--- src/rtl/bf_program_loader_if.sv ---
// Loader <-> host/prgmem signal bundle.
// The loader connects through the master modport; the byte source and the
// program memory observe it through the slave modport.
interface bf_program_loader_if #(
    parameter int PRGMEM_ADDR_WIDTH = 8
);
    logic                         i_start;
    logic                         i_rx_valid;
    logic [7:0]                   i_rx_data;
    logic                         o_rx_ready;
    logic                         o_prgmem_in;
    logic [PRGMEM_ADDR_WIDTH-1:0] o_prgmem_addr;
    logic [2:0]                   o_prgmem_data;
    logic                         o_busy;
    logic                         o_done;
    logic [1:0]                   o_error;
    logic [PRGMEM_ADDR_WIDTH-1:0] o_length;

    modport master (
        input  i_start, i_rx_valid, i_rx_data,
        output o_rx_ready, o_prgmem_in, o_prgmem_addr, o_prgmem_data,
        output o_busy, o_done, o_error, o_length
    );

    modport slave (
        output i_start, i_rx_valid, i_rx_data,
        input  o_rx_ready, o_prgmem_in, o_prgmem_addr, o_prgmem_data,
        input  o_busy, o_done, o_error, o_length
    );
endinterface

--- src/rtl/bf_program_loader.sv ---
// Brainfuck program loader: encodes an ASCII source stream into 3-bit opcodes,
// writes them to program memory from address 0, checks bracket balance and
// length, then appends HALT and zero-pads the rest of the memory.
module bf_program_loader #(
    parameter int         PRGMEM_ADDR_WIDTH = 8,
    parameter int         STACK_ADDR_WIDTH  = 4,
    parameter logic [7:0] TERM_CHAR         = 8'h21
) (
    input  logic                    i_clock,
    input  logic                    i_reset,
    bf_program_loader_if.master     bus
);
    localparam int AW = PRGMEM_ADDR_WIDTH;
    localparam int DW = STACK_ADDR_WIDTH + 1;
    localparam logic [AW-1:0] LAST_ADDR = '1;
    // Deepest legal nesting; one more '[' is an overflow.
    localparam logic [DW-1:0] DEPTH_MAX = DW'(2 ** STACK_ADDR_WIDTH);

    localparam logic [2:0] OP_HALT = 3'b000;
    localparam logic [2:0] OP_DEC  = 3'b010;
    localparam logic [2:0] OP_INC  = 3'b011;
    localparam logic [2:0] OP_LEFT = 3'b100;
    localparam logic [2:0] OP_RGHT = 3'b101;
    localparam logic [2:0] OP_OPEN = 3'b110;
    localparam logic [2:0] OP_CLOS = 3'b111;

    typedef enum logic [2:0] {
        ST_IDLE,
        ST_LOAD,
        ST_PAD,
        ST_DONE,
        ST_ERR
    } state_t;

    state_t          state_reg, state_next;
    logic [AW-1:0]   wr_ptr_reg, wr_ptr_next;
    logic [DW-1:0]   depth_reg, depth_next;
    logic [1:0]      error_reg, error_next;
    logic [AW-1:0]   length_reg, length_next;
    logic            wr_en_reg, wr_en_next;
    logic [2:0]      wr_data_reg, wr_data_next;

    logic            op_valid;
    logic [2:0]      op_code;
    logic            is_term;
    logic [AW-1:0]   wr_ptr_adv;

    // Byte classification: opcode characters, terminators, everything else is a comment.
    always_comb begin
        op_valid = 1'b0;
        op_code  = OP_HALT;
        is_term  = (bus.i_rx_data == TERM_CHAR) || (bus.i_rx_data == 8'h00);
        case (bus.i_rx_data)
            8'h2B: begin op_valid = 1'b1; op_code = OP_INC;  end // '+'
            8'h2D: begin op_valid = 1'b1; op_code = OP_DEC;  end // '-'
            8'h3E: begin op_valid = 1'b1; op_code = OP_RGHT; end // '>'
            8'h3C: begin op_valid = 1'b1; op_code = OP_LEFT; end // '<'
            8'h5B: begin op_valid = 1'b1; op_code = OP_OPEN; end // '['
            8'h5D: begin op_valid = 1'b1; op_code = OP_CLOS; end // ']'
            default: ;
        endcase
    end

    // The write pointer advances after each issued write, so the slot the next
    // opcode will land in is the pointer plus any write still on the bus.
    assign wr_ptr_adv = wr_ptr_reg + {{(AW-1){1'b0}}, wr_en_reg};

    // State register and all datapath registers.
    always_ff @(posedge i_clock or posedge i_reset) begin
        if (i_reset) begin
            state_reg   <= ST_IDLE;
            wr_ptr_reg  <= '0;
            depth_reg   <= '0;
            error_reg   <= 2'b00;
            length_reg  <= '0;
            wr_en_reg   <= 1'b0;
            wr_data_reg <= OP_HALT;
        end else begin
            state_reg   <= state_next;
            wr_ptr_reg  <= wr_ptr_next;
            depth_reg   <= depth_next;
            error_reg   <= error_next;
            length_reg  <= length_next;
            wr_en_reg   <= wr_en_next;
            wr_data_reg <= wr_data_next;
        end
    end

    // Next-state logic: byte acceptance, bracket/length checks, HALT and padding.
    always_comb begin
        state_next   = state_reg;
        wr_ptr_next  = wr_ptr_adv;
        depth_next   = depth_reg;
        error_next   = error_reg;
        length_next  = length_reg;
        wr_en_next   = 1'b0;
        wr_data_next = OP_HALT;

        case (state_reg)
            ST_IDLE, ST_DONE, ST_ERR: begin
                // A write still on the bus completes at the old address.
                if (bus.i_start) begin
                    state_next  = ST_LOAD;
                    wr_ptr_next = '0;
                    depth_next  = '0;
                    error_next  = 2'b00;
                    length_next = '0;
                end
            end

            ST_LOAD: begin
                if (bus.i_rx_valid) begin
                    if (is_term) begin
                        if (depth_reg != '0) begin
                            state_next = ST_ERR;
                            error_next = 2'b10;
                        end else begin
                            wr_en_next   = 1'b1;
                            wr_data_next = OP_HALT;
                            length_next  = wr_ptr_adv;
                            // HALT in the last slot leaves nothing to pad.
                            state_next   = (wr_ptr_adv == LAST_ADDR) ? ST_DONE : ST_PAD;
                        end
                    end else if (op_valid) begin
                        if (op_code == OP_CLOS && depth_reg == '0) begin
                            state_next = ST_ERR;
                            error_next = 2'b01;
                        end else if (op_code == OP_OPEN && depth_reg == DEPTH_MAX) begin
                            state_next = ST_ERR;
                            error_next = 2'b11;
                        end else if (wr_ptr_adv == LAST_ADDR) begin
                            // Last slot is kept for HALT.
                            state_next = ST_ERR;
                            error_next = 2'b11;
                        end else begin
                            wr_en_next   = 1'b1;
                            wr_data_next = op_code;
                            if (op_code == OP_OPEN) begin
                                depth_next = depth_reg + DW'(1);
                            end else if (op_code == OP_CLOS) begin
                                depth_next = depth_reg - DW'(1);
                            end
                        end
                    end
                end
            end

            ST_PAD: begin
                // A write is on the bus every PAD cycle; stop after the last address.
                if (wr_ptr_reg == LAST_ADDR) begin
                    state_next = ST_DONE;
                end else begin
                    wr_en_next   = 1'b1;
                    wr_data_next = OP_HALT;
                end
            end

            default: state_next = ST_IDLE;
        endcase
    end

    // Output drive: write port straight from registers, status from state.
    assign bus.o_rx_ready    = (state_reg == ST_LOAD);
    assign bus.o_prgmem_in   = wr_en_reg;
    assign bus.o_prgmem_addr = wr_ptr_reg;
    assign bus.o_prgmem_data = wr_data_reg;
    assign bus.o_busy        = (state_reg == ST_LOAD) || (state_reg == ST_PAD);
    assign bus.o_done        = (state_reg == ST_DONE);
    assign bus.o_error       = error_reg;
    assign bus.o_length      = length_reg;
endmodule
--- src/flat_wrapper.sv ---
// flat-port wrapper written by rule: the top's interface ports become plain ports
module bf_program_loader_flat 
#(
    parameter int         PRGMEM_ADDR_WIDTH = 8,
    parameter int         STACK_ADDR_WIDTH  = 4,
    parameter logic [7:0] TERM_CHAR         = 8'h21
)
  (i_clock, i_reset, bus_i_start, bus_i_rx_valid, bus_i_rx_data, bus_o_rx_ready, bus_o_prgmem_in, bus_o_prgmem_addr, bus_o_prgmem_data, bus_o_busy, bus_o_done, bus_o_error, bus_o_length);
  bf_program_loader_if #(.PRGMEM_ADDR_WIDTH(PRGMEM_ADDR_WIDTH)) bus_i ();
  input  logic i_clock;
  input  logic i_reset;
  input wire logic [$bits(bus_i.i_start)-1:0] bus_i_start;
  input wire logic [$bits(bus_i.i_rx_valid)-1:0] bus_i_rx_valid;
  input wire logic [$bits(bus_i.i_rx_data)-1:0] bus_i_rx_data;
  output wire logic [$bits(bus_i.o_rx_ready)-1:0] bus_o_rx_ready;
  output wire logic [$bits(bus_i.o_prgmem_in)-1:0] bus_o_prgmem_in;
  output wire logic [$bits(bus_i.o_prgmem_addr)-1:0] bus_o_prgmem_addr;
  output wire logic [$bits(bus_i.o_prgmem_data)-1:0] bus_o_prgmem_data;
  output wire logic [$bits(bus_i.o_busy)-1:0] bus_o_busy;
  output wire logic [$bits(bus_i.o_done)-1:0] bus_o_done;
  output wire logic [$bits(bus_i.o_error)-1:0] bus_o_error;
  output wire logic [$bits(bus_i.o_length)-1:0] bus_o_length;
  assign bus_i.i_start = bus_i_start;
  assign bus_i.i_rx_valid = bus_i_rx_valid;
  assign bus_i.i_rx_data = bus_i_rx_data;
  assign bus_o_rx_ready = bus_i.o_rx_ready;
  assign bus_o_prgmem_in = bus_i.o_prgmem_in;
  assign bus_o_prgmem_addr = bus_i.o_prgmem_addr;
  assign bus_o_prgmem_data = bus_i.o_prgmem_data;
  assign bus_o_busy = bus_i.o_busy;
  assign bus_o_done = bus_i.o_done;
  assign bus_o_error = bus_i.o_error;
  assign bus_o_length = bus_i.o_length;
  bf_program_loader #(.PRGMEM_ADDR_WIDTH(PRGMEM_ADDR_WIDTH), .STACK_ADDR_WIDTH(STACK_ADDR_WIDTH), .TERM_CHAR(TERM_CHAR)) u_core (.i_clock(i_clock), .i_reset(i_reset), .bus(bus_i));
endmodule
--- config.mk ---
export PLATFORM = ihp-sg13g2
export DESIGN_NAME = bf_program_loader_flat
export DESIGN_NICKNAME = d
export VERILOG_FILES = /design/src/rtl/bf_program_loader_if.sv /design/src/rtl/bf_program_loader.sv /design/src/flat_wrapper.sv
export SDC_FILE = /design/constraint.sdc
export NUM_CORES = 1
export LEC_CHECK = 0
export BUFFER_PORTS_ARGS = -buffer_cell sg13g2_buf_2
export CORE_MARGIN = 24
export CORE_UTILIZATION = 55
export DETAILED_ROUTE_END_ITERATION = 10
export HOLD_SLACK_MARGIN = 0.06
export PLACE_DENSITY = 0.81
export SYNTH_ARGS = -nofsm -noshare
export SYNTH_HDL_FRONTEND = slang
export SYNTH_SLANG_ARGS = --single-unit
--- constraint.sdc ---
create_clock -name i_clock -period 1.36 [get_ports i_clock]
set_input_delay 0.136 -clock i_clock [delete_from_list [all_inputs] [get_ports i_clock]]
set_output_delay 0.136 -clock i_clock [all_outputs]
set_load 0.02 [all_outputs]
* Yosys cells after proc, flatten, opt, wreduce, memory -nomap -nowiden
Index checks and enable logic that the tools add are counted.
** Word-level totals
- Register bits :: 30
- Word-level logic and storage cells :: 110
** Operators by class
- Reduce and logical (&&, ||, !) cells :: 15
- Muxes and demuxes :: 55
- $add $sub $neg :: 3
- Eq/ne operators :: 30
** Operator list (number)
- 2-to-1 mux 3 bit :: 16
- 2-to-1 mux 8 bit :: 6
- 2-to-1 mux 5 bit :: 9
- equality test 8 x 6 -> 1 bit (second input constant) :: 5
- case mux 3 bit (6 select lines) :: 1
- equality test 8 x 7 -> 1 bit (second input constant) :: 2
- equality test 8 bit (second input constant) :: 2
- 2-to-1 mux 2 bit :: 8
- case mux 8 bit (2 select lines) :: 1
- inequality test 2 bit (second input constant) :: 7
- 2-to-1 mux 1 bit :: 10
- case mux 5 bit (2 select lines) :: 1
- AND reduction 5 bit :: 2
- equality test 3 bit (second input constant) :: 3
- case mux 3 bit (3 select lines) :: 1
- AND reduction 9 bit :: 1
- adder 8 x 1 -> 8 bit :: 1
- logical NOT 8 bit :: 1
- equality test 3 x 2 -> 1 bit (second input constant) :: 2
- inequality test 2 x 1 -> 1 bit (second input constant) :: 3
- inequality test 3 x 1 -> 1 bit (second input constant) :: 2
- AND reduction 6 bit :: 1
- OR reduction 6 bit :: 1
- adder 5 x 1 -> 5 bit (second input constant) :: 1
- 14 further kinds :: 16

* Logic depth before layout (Yosys ltp)
Gate-level depths: netlist of run 1.
- Depth after elaboration :: 12
- Gate-level depth with buffers :: 7
- Depth with buffers taken out :: 7

* Least setup slack after synthesis of run 1
Ideal clock, no wire load.
- Path type :: input to register
- From :: input bus_i_rx_data[7]
- To :: register u_core.error_reg[1] (netlist: u_core.bus.o_error[1])
- Setup slack :: 200 ps
- Data arrival time :: 1043 ps
- Required time :: 1243 ps
- Library setup time :: 117 ps
- Path buffers :: 1
- Stages :: 7
- Cells stage by stage :: nand3b_1 > nor4_2 > a221oi_1 > buf_4 > a21oi_2 > or2_1 > a21o_1
** On the way
- Longest elaborated chain between the ends :: 10
** RTL lines
- from (decl) :: RTL line flat_wrapper.sv:14 : input wire logic [$bits(bus_i.i_rx_data)-1:0] bus_i_rx_data;
- equality test 8 x 7 -> 1 bit or equality test 8 x 6 -> 1 bit (tied branches) :: RTL line bf_program_loader.sv:53 : case (bus.i_rx_data)
- case mux 3 bit (6 select lines) :: RTL line bf_program_loader.sv:53
- equality test 3 bit :: RTL line bf_program_loader.sv:128 : end else if (op_code == OP_OPEN && depth_reg == DEPTH_MAX) begin
- logical AND 1 bit :: RTL line bf_program_loader.sv:128
- 2-to-1 mux 2 bit :: RTL line bf_program_loader.sv:128
- 2-to-1 mux 2 bit :: RTL line bf_program_loader.sv:125 : if (op_code == OP_CLOS && depth_reg == '0) begin
- 2-to-1 mux 2 bit :: RTL line bf_program_loader.sv:124 : end else if (op_valid) begin
- 2-to-1 mux 2 bit :: RTL line bf_program_loader.sv:113 : if (is_term) begin
- 2-to-1 mux 2 bit :: RTL line bf_program_loader.sv:112 : if (bus.i_rx_valid) begin
- case mux 2 bit (2 select lines) :: RTL line bf_program_loader.sv:99 : case (state_reg)
- to (signal assigned) :: RTL line bf_program_loader.sv:82 : error_reg <= error_next;
- to (decl) :: RTL line bf_program_loader.sv:38 : logic [1:0] error_reg, error_next;
Parallel ways exist; a longest one is shown, timed or not. The select of a mux whose other input is x is not followed.
A chain may end at the register's enable or synchronous reset.

* Worst setup path after layout of run 1
- From :: register u_core.wr_ptr_reg[6] (netlist: u_core.bus.o_prgmem_addr[6])
- To :: register u_core.error_reg[1] (netlist: u_core.bus.o_error[1])
** On the way
- Longest elaborated chain between the ends :: 4
** RTL lines
- from (decl) :: RTL line bf_program_loader.sv:36 : logic [AW-1:0] wr_ptr_reg, wr_ptr_next;
- from (signal assigned) :: RTL line bf_program_loader.sv:80 : wr_ptr_reg <= wr_ptr_next;
- adder 8 x 1 -> 8 bit :: RTL line bf_program_loader.sv:66 : assign wr_ptr_adv = wr_ptr_reg + {{(AW-1){1'b0}}, wr_en_reg};
- equality test 8 bit :: RTL line bf_program_loader.sv:131 : end else if (wr_ptr_adv == LAST_ADDR) begin
- inequality test 5 x 1 -> 1 bit (no line)
- AND reduction 6 bit (no line)
Every way passes these cells.

==> metrics.txt, run 1 <==
Syn-to-layout area delta=20.07%; initial antenna violation count=0; Mapped Cells=around 200; Final min period=1.257 ns; share of post-route cells with drive strength above 1=20.45%; XOR/XNOR Fraction of Synth Area=between 5 and 6%; Hold-fix buffers, CTS=0; Slew headroom=between 80 and 90%; Nets=~280; number of global-route vias before repair=about 1,600; Core Region=5343 um2; Routed wire per std cell=about 22 um; CTS Buf Count=9; # setup viols final=0; GRT Total Usage=under 10%; die footprint=roughly 15,000 um2; CTS Sinks=30; post-synthesis compound-gate area fraction=between 10% and 20%; status=finished, final reports clean; Initial DRC Count=58; Pins Over Slew Limit=0; Max Fanout on Critical Path=4; Post-Route WL=about 6000 um; Final Power=2303 uW; Avg Cell Area, Syn=~15 um2; Setup crit start kind=flop; Worst-Margin Slew=0.3234 ns; GPL Wtd Cong=0.5020; Final Hold Fails=0; post-route setup TNS=0 ns; die height=122.9 um; f_max=795.8 MHz; synth warn=1; largest family of logic cells by synthesized area=simple AND/OR/NAND/NOR gates; Seq/Total Area, Yosys=between 40% and 50%; CTS tree=built; Root Buffer=buf_4; DR pass1 iterations=4; clock latency at the later pin of the worst-skew pair=around 0.22 ns; DRC violations left=0; final period utilization=92.40%; first-pass GRT wire length=roughly 9500 um; simple-gate share of the synthesized area=between 20% and 30%; post-synthesis net count=213; dpl cells=256; commonest non-fill, non-tap cell in the layout=buf_2; routed via count=1,570; max cap viols=0; VDD IR max=0.01232 V; clock skew=slightly below 0.004 ns; Pwr per Cell Area=622.2 nW/um2; most frequent cells in the layout=39 x buf_2, 30 x dfrbpq_1, 24 x o21ai_1; Overflow after GRT=0; fin cells=approximately 270; leakage power=around 0.12 uW; routed vias/inst=5.836; Synth cell types=31; number of well taps=0; # IOs=37; Starting Density=between 50 and 60%; max-fanout violation count=0; H-tree depth=3; Final ANT Viol Nets=0; Worst Path Arrival=roughly 1.4 ns; largest net degree at the start of global routing=9; Hold WC Path Type=input port to flop; diode count=0; Worst setup EP type=flop; Max Buffers Root-to-Sink=2; FF+latch count, synth=30; port bufs=36; WS Path Type=flop to flop; multiplexer share of the synthesized area=2.531%; Placement Rows=19; clk slew on worst S/H paths=0.04 ns; Detail Placement HPWL=4767 um; WP data required=between 1 and 1.5 ns; Mapped Area=3083 um2; die extent in x=122.9 um
cell usage after synthesis, drive strengths merged:
library cell	n	area share, %
nand2	18	4.4
a221oi	1	0.47
and4	2	0.94
or3	2	0.82
nor4	3	1.4
or2	1	0.29
nand4	8	2.8
nor3	8	2.6
xor2	5	2.4
buf	3	0.94
inv	19	3.4
nand3b	2	0.82
a21oi	11	3.4
mux2	4	2.5
nor2	22	5.2
a21o	2	0.82
and2	7	2.1
nand2b	2	0.59
nand3	11	3.2
nor2b	5	1.5
and3	1	0.41
o21ai	24	7.1
dfrbpq	30	48
a22oi	3	1.1
xnor2	7	3.3
where the power goes:
| group | switching [uW] | internal [uW] |
|---|---|---|
| Combinational | 334 | 200 |
| Clock | 205 | 246 |
| Sequential | 45.1 | 1270 |
| Total | 584 | 1720 |
worst paths after layout:
kind,from,to,slack (ns),cells after the start
worst max-delay path,u_core.bus.o_prgmem_addr[6],u_core.bus.o_error[1],0.10,7
worst max register to register,u_core.bus.o_prgmem_addr[6],u_core.bus.o_error[1],0.10,7
worst min-delay path,bus_i_start,u_core.state_reg[1],0.18,3
max in group asynchronous,i_reset,u_core.bus.o_error[0],0.80,3
min in group asynchronous,i_reset,u_core.state_reg[2],0.27,2
worst min register to register,u_core.bus.o_length[3],u_core.bus.o_length[3],0.29,2
logic make-up after synthesis:
logic type	after synthesis
and+or+nand+nor	92
AOI/OAI and AO/OA	41
DFF	30
buffers and inverters	22
xor gates and xnor gates	12
muxes	4
stage by stage:
step	util, %	instance area [um2]	hold slack, ns	setup slack, ns
global placement	66.28	3542	0.2741	0.01360
CTS	68.93	3683	0.1701	0.07840
floorplan	-	3083	0.2905	0.2004
detailed placement	66.28	3542	0.2766	0.03055
finish	69.27	3701	0.1758	0.1034
global route	69.27	3701	0.1665	-0.01000
repair_timing:
action / 4_1_cts / 5_1_grt
endpoints found under the hold margin: 0 / 0
setup buffers: 0 / 2
resized for setup: 0 / 1
endpoints found under the setup margin: 0 / 6
area by class of cell:
type / count / area (um2)
Fill cell: 277 / 1642
Multi-Input combinational cell: 149 / 1481
Sequential cell: 30 / 1470
Timing Repair Buffer: 60 / 506.2
Clock buffer: 9 / 130.6
Inverter: 19 / 103.4
Clock inverter: 2 / 10.89
layer usage:
metal / GRT usage [%] / vias up / wire length, um
Metal1: - / 855 / -
Metal2: 13.97 / 687 / 3139
Metal3: 8.687 / 28 / 2742
Metal4: 0 / 0 / 128
Metal5: 0 / - / 0
critical path, cell delays in order, from the launching register on:
cell and delay, ns:
dfrbpq_1 0.23, nand4_1 0.16, nor3_1 0.20, a221oi_1 0.11, buf_2 0.12, a21oi_2 0.10, or2_1 0.12, a21o_1 0.10
Note: power is estimated with default switching activity, not from simulation.
==> run 2: changes to the inputs <==
--- a/config.mk
+++ b/config.mk
@@ -5,12 +5,13 @@
 export SDC_FILE = /design/constraint.sdc
 export NUM_CORES = 1
 export LEC_CHECK = 0
+export ABC_AREA = 1
 export BUFFER_PORTS_ARGS = -buffer_cell sg13g2_buf_2
 export CORE_MARGIN = 24
-export CORE_UTILIZATION = 55
+export CORE_UTILIZATION = 56
 export DETAILED_ROUTE_END_ITERATION = 10
 export HOLD_SLACK_MARGIN = 0.06
-export PLACE_DENSITY = 0.81
+export PLACE_DENSITY = 0.82
 export SYNTH_ARGS = -nofsm -noshare
 export SYNTH_HDL_FRONTEND = slang
 export SYNTH_SLANG_ARGS = --single-unit
==> metrics.txt, run 2 <==
status=finished, final reports clean; Synth cell types=27; most frequent cell after synthesis=nand2_1; Hold WS=0.1323 ns; DR pass1 iterations=4; Initial DRC Count=81; clk slew on worst S/H paths=0.04 ns; routed via count=1,607; Post-synth top cells=44 x nand2_1, 30 x dfrbpq_1, 30 x nor2_1; Pins Over Slew Limit=0; GPL Wtd Cong=around 0.5; Nets=304; Hold-fix buffers, CTS=0; Detail Placement HPWL=4952 um; R2R cell count=10; ys flop type=dfrbpq_1; Final min period=1.311 ns; die footprint=15,200 um2; Syn-to-layout area delta=18.80%; Setup crit start kind=flop; WS Path Type=flop to flop; # IOs=37; hold path cells=3; clock latency at the later pin of the worst-skew pair=0.22 ns; number of well taps=0; VDD IR max=between 0.008 and 0.009 V; number of global-route vias before repair=1,578; die height=123.3 um; Slew headroom=91.88%; Avg Cell Area, Syn=13.87 um2; Pwr per Cell Area=707.9 nW/um2; CTS Buf Count=9; Max Fanout on Critical Path=5; Sequential Power Share=53.1%; Starting Density=59.04%; CTS Sinks=30; CTS tree=built; Hold Startpoint=bus_i_rx_valid; Synth top area share=46.29%; # setup viols final=0; Placement Rows=19; Comb pwr share=30.2%; R2R Path Start=u_core.bus.o_prgmem_addr[0]; reg2reg end=u_core.depth_reg[4]; largest net degree at the start of global routing=9; die extent in x=around 120 um; f_max=~760 MHz; H-tree depth=3; Hold WC Path Type=input port to flop; post-synthesis net count=241; WP data required=1.46 ns; Worst setup EP type=flop; most frequent cells in the layout=43 x nand2_1, 37 x buf_2, 29 x nor2_1; Worst Path Arrival=1.41 ns; FF+latch count, synth=30; Synth area leaders=dfrbpq_1 46%, nand2_1 10%, nor2_1 6.9%; Mapped Area=3175 um2; Routed wire per std cell=20.80 um; unrepaired setup endpoints after global routing=yes; Max Buffers Root-to-Sink=2; switch share=27.91%; final period utilization=96.36%; Mapped Cells=229; internal reg-to-reg setup slack=0.05 ns; commonest non-fill, non-tap cell in the layout=nand2_1; first-pass GRT wire length=9460 um; Internal Power=1925 uW; post-route setup TNS=0 ns; routed vias/inst=5.503; initial antenna violation count=0; DRC violations left=0; Root Buffer=buf_4; leakage power=0.1177 uW; Worst-Margin Slew=approximately 0.2 ns; Core Region=5378 um2; Seq/Total Area, Yosys=46.29%; Final Hold Fails=0; Overflow after GRT=0; GRT Total Usage=under 10%; net switching power=745.3 uW; Final ANT Viol Nets=0; Worst Hold End=u_core.bus.o_prgmem_data[0]; final core occ=~70%; clock skew=around 0.0040 ns; share of post-route cells with drive strength above 1=23.97%; max-fanout violation count=0; clock power share=roughly 17%; synth warn=1; port bufs=36; Post-Route WL=6075 um; leading area contributor after synthesis=dfrbpq_1; diode count=0; max cap viols=0
-- run 2: changes by cell type after synthesis, moves of 3 or more --
cell	before	now
nand3_1	11	15
inv_1	19	26
nand2_1	17	44
nand2b_1	2	10
nor3_1	7	1
xnor2_1	7	4
nor2_2	0	4
nand4_1	8	2
nor2_1	22	30
mux2_2	3	0
nand2_2	1	7
o21ai_1	24	17
and2_1	7	1
a22oi_1	3	0
-- run 2: worst max path at each step --
stage / from / endpoint / slack [ns]
after floorplan: u_core.bus.o_prgmem_addr[1] / u_core.depth_reg[0] / 0.12
after global placement: u_core.bus.o_prgmem_addr[2] / u_core.state_reg[2] / 0.06
after detailed placement: u_core.bus.o_prgmem_in / u_core.depth_reg[4] / 0.03
after CTS: u_core.bus.o_prgmem_in / u_core.depth_reg[4] / 0.02
after global routing: u_core.bus.o_prgmem_addr[2] / u_core.depth_reg[4] / -0.06
final: u_core.bus.o_prgmem_addr[0] / u_core.depth_reg[4] / 0.05
-- run 2: stage by stage --
step / area [um2] / total power (uW) / instances / setup slack (ns)
after detailed placement: 3573 / 2213 / 275 / 0.02610
after global routing: 3772 / 2834 / 292 / -0.05852
after CTS: 3714 / 2663 / 286 / 0.01876
after global placement: 3573 / 2197 / 275 / 0.06460
after floorplan: 3175 / 2000 / 229 / 0.1179
final: 3772 / 2670 / 292 / 0.04945
-- run 2: repair_timing --
| action | CTS | global route |
|---|---|---|
| resized for setup | 0 | 6 |
| endpoints found under the setup margin | 0 | 18 |
| setup buffers | 0 | 6 |
-- run 2: metal layers --
layer	global-route usage, %	wire (um)
Metal2	14.53	3364
Metal3	8.815	2586
Metal4	0	124
Metal5	0	0
-- run 2: cells by family after synthesis --
logic type	share of synthesized area [%]
xor+xnor	4.114
buf+inv	6.457
compound gates	10.06
simple gates	33.09
flops	46.29
-- run 2: critical path, cell delays in order, from the launching register on --
cell and delay (ns):
dfrbpq_2 0.19, nand2_2 0.08, nor2_2 0.11, nand3_1 0.13, xnor2_1 0.14, nand2_2 0.06
nand3_1 0.09, a21oi_2 0.15, buf_8 0.11, nand3_1 0.06, nand2_1 0.05
-- run 2: area by class of cell --
cell class,instances,area (um2)
inverters,28,156.0
multi-input cells,167,1510
clock buffers,9,130.6
repair buffers,56,489.9
fillers,284,1606
flip-flops and latches,30,1475
clock inverters,2,10.89
-- run 2: power by group through the flow --
| stage | clock (uW) | combinational [uW] | sequential, uW |
|---|---|---|---|
| floorplan | 0 | 576 | 1420 |
| global placement | 0 | 771 | 1430 |
| detailed placement | 0 | 782 | 1430 |
| CTS | 459 | 786 | 1420 |
| global route | 500 | 905 | 1430 |
| finish | 445 | 806 | 1420 |
==> run 3: changes to the inputs <==
==> constraint.sdc (replaced) <==
create_clock -name i_clock -period 1.5 [get_ports i_clock]
set_input_delay 0.15 -clock i_clock [delete_from_list [all_inputs] [get_ports i_clock]]
set_output_delay 0.15 -clock i_clock [all_outputs]
set_load 0.02 [all_outputs]
==> metrics.txt, run 3 (same netlist as run 2, synthesis figures left out) <==
status=finished, final reports clean; clk slew on worst S/H paths=0.04 ns; Hold Startpoint=bus_i_rx_valid; WP data required=around 1.6 ns; internal reg-to-reg setup slack=0.09 ns; H-tree depth=3; Syn-to-layout area delta=16.23%; Pins Over Slew Limit=0; most frequent CP cell=nand3_1; R2R Path Start=u_core.bus.o_prgmem_addr[0]; die footprint=15,200 um2; CP Cell Sequence=nand2_2 -> nor2_2 -> nand3_1 -> xnor2_1 -> nand2_2 -> nand3_1 -> a21oi_2 -> buf_4 -> nand3_1 -> o21ai_1; Initial DRC Count=96; Hold WC Path Type=input port to flop; Final Power=between 2000 and 2500 uW; # IOs=37; max cap viols=0; Core Region=5378 um2; routed via count=1,595; Max Fanout on Critical Path=7; f_max=709.5 MHz; Metal2 wire length=between 3000 and 4000 um; Slew headroom=91.09%; share of post-route cells with drive strength above 1=22.54%; largest net degree at the start of global routing=9; final core occ=between 60% and 70%; fin cells=284; Overflow after GRT=0; first-pass GRT wire length=9554 um; Final min period=1.409 ns; DR pass1 iterations=4; number of global-route vias before repair=1,599; Worst setup EP type=flop; Metal4 wire length=~140 um; Post-Route WL=just over 6000 um; slowest cell delay on critical path=about 0.23 ns; Worst Hold End=u_core.bus.o_prgmem_data[0]; R2R cell count=10; GPL Wtd Cong=around 0.5; initial antenna violation count=0; Pwr per Cell Area=approximately 650 nW/um2; leakage power=~0.12 uW; worst path bufs/invs=1; routed vias/inst=5.616; dpl cells=271; CP max stage cell=dfrbpq_1; most frequent cells in the layout=44 x nand2_1, 36 x buf_2, 30 x nor2_1; clock skew=roughly 0.0065 ns; Worst Path Arrival=1.50 ns; Final Hold Fails=0; Nets=296; Detail Placement HPWL=4843 um; Final ANT Viol Nets=0; post-route setup TNS=0 ns; VDD IR max=around 0.0083 V; # setup viols final=0; number of well taps=0; GRT Total Usage=under 10%; hold path cells=3; diode count=0; Root Buffer=buf_4; WS Path Type=flop to flop; Fill cells=298; Hold WS=0.1513 ns; commonest non-fill, non-tap cell in the layout=nand2_1; Largest delay share family, worst path=simple AND/OR/NAND/NOR gates; final period utilization=93.96%; CTS tree=built; max-fanout violation count=0; routed wl Metal3=2510 um; clock latency at the later pin of the worst-skew pair=0.22 ns; Max Buffers Root-to-Sink=2; CTS Sinks=30; CTS Buf Count=9; die extent in x=roughly 120 um; die height=123.3 um; Worst-Margin Slew=0.2235 ns; Routed wire per std cell=21.28 um; Placement Rows=19; port bufs=36; Starting Density=between 50 and 60%; Setup crit start kind=flop; DRC violations left=0; reg2reg end=u_core.depth_reg[0]
[run 3: layout make-up]
type	instances	area (um2)	share of cell area [%]
Clock buffer	9	130.6	3.540
Clock inverter	2	10.89	0.2950
Sequential cell	30	1471	39.87
Timing Repair Buffer	48	420.9	11.41
Multi-Input combinational cell	167	1501	40.66
Inverter	28	156.0	4.228
[run 3: power by group]
part	switching [uW]	total (uW)	internal, uW
combinational	446	698	252
sequential	48.5	1280	1230
clock	180	402	223
[run 3: per-stage QoR]
| step | instance area [um2] | setup WS, ns |
|---|---|---|
| finish | 3690 | 0.09053 |
| global route | 3690 | -0.02438 |
| CTS | 3667 | 0.1088 |
| detailed placement | 3525 | 0.1242 |
| global placement | 3525 | 0.1829 |
| floorplan | 3175 | 0.2579 |
[run 3: per-layer routing]
layer / vias to the layer above / track usage (%) / part of all wire, %
Metal1: 862 / - / -
Metal2: 702 / 14.77 / 56
Metal3: 29 / 8.310 / 42
Metal4: 2 / 0 / 2.3
Metal5: - / 0 / 0.017
[run 3: repair_timing]
action,CTS,global route
endpoints found under the setup margin,0,2
resized for setup,0,3
setup buffers,0,2
hold buffers,0,0
[run 3: how the worst max path moves through the flow]
stage                                start             endpoint  slack, ns  cells past startpoint
5_1_grt        u_core.bus.o_prgmem_addr[0]  u_core.depth_reg[4]      -0.02                     10
4_1_cts        u_core.bus.o_prgmem_addr[1]  u_core.depth_reg[0]       0.11                     10
3_3_place_gp        u_core.bus.o_prgmem_in  u_core.depth_reg[4]       0.18                     10
6_report       u_core.bus.o_prgmem_addr[0]  u_core.depth_reg[0]       0.09                     10
2_1_floorplan  u_core.bus.o_prgmem_addr[1]  u_core.depth_reg[0]       0.26                      9
3_5_place_dp   u_core.bus.o_prgmem_addr[1]  u_core.depth_reg[0]       0.12                     10
[run 3: worst min-delay path, delay by kind of cell]
family,cells,cell delay (ns)
buf+inv,1,0.07
simple gates,2,0.11
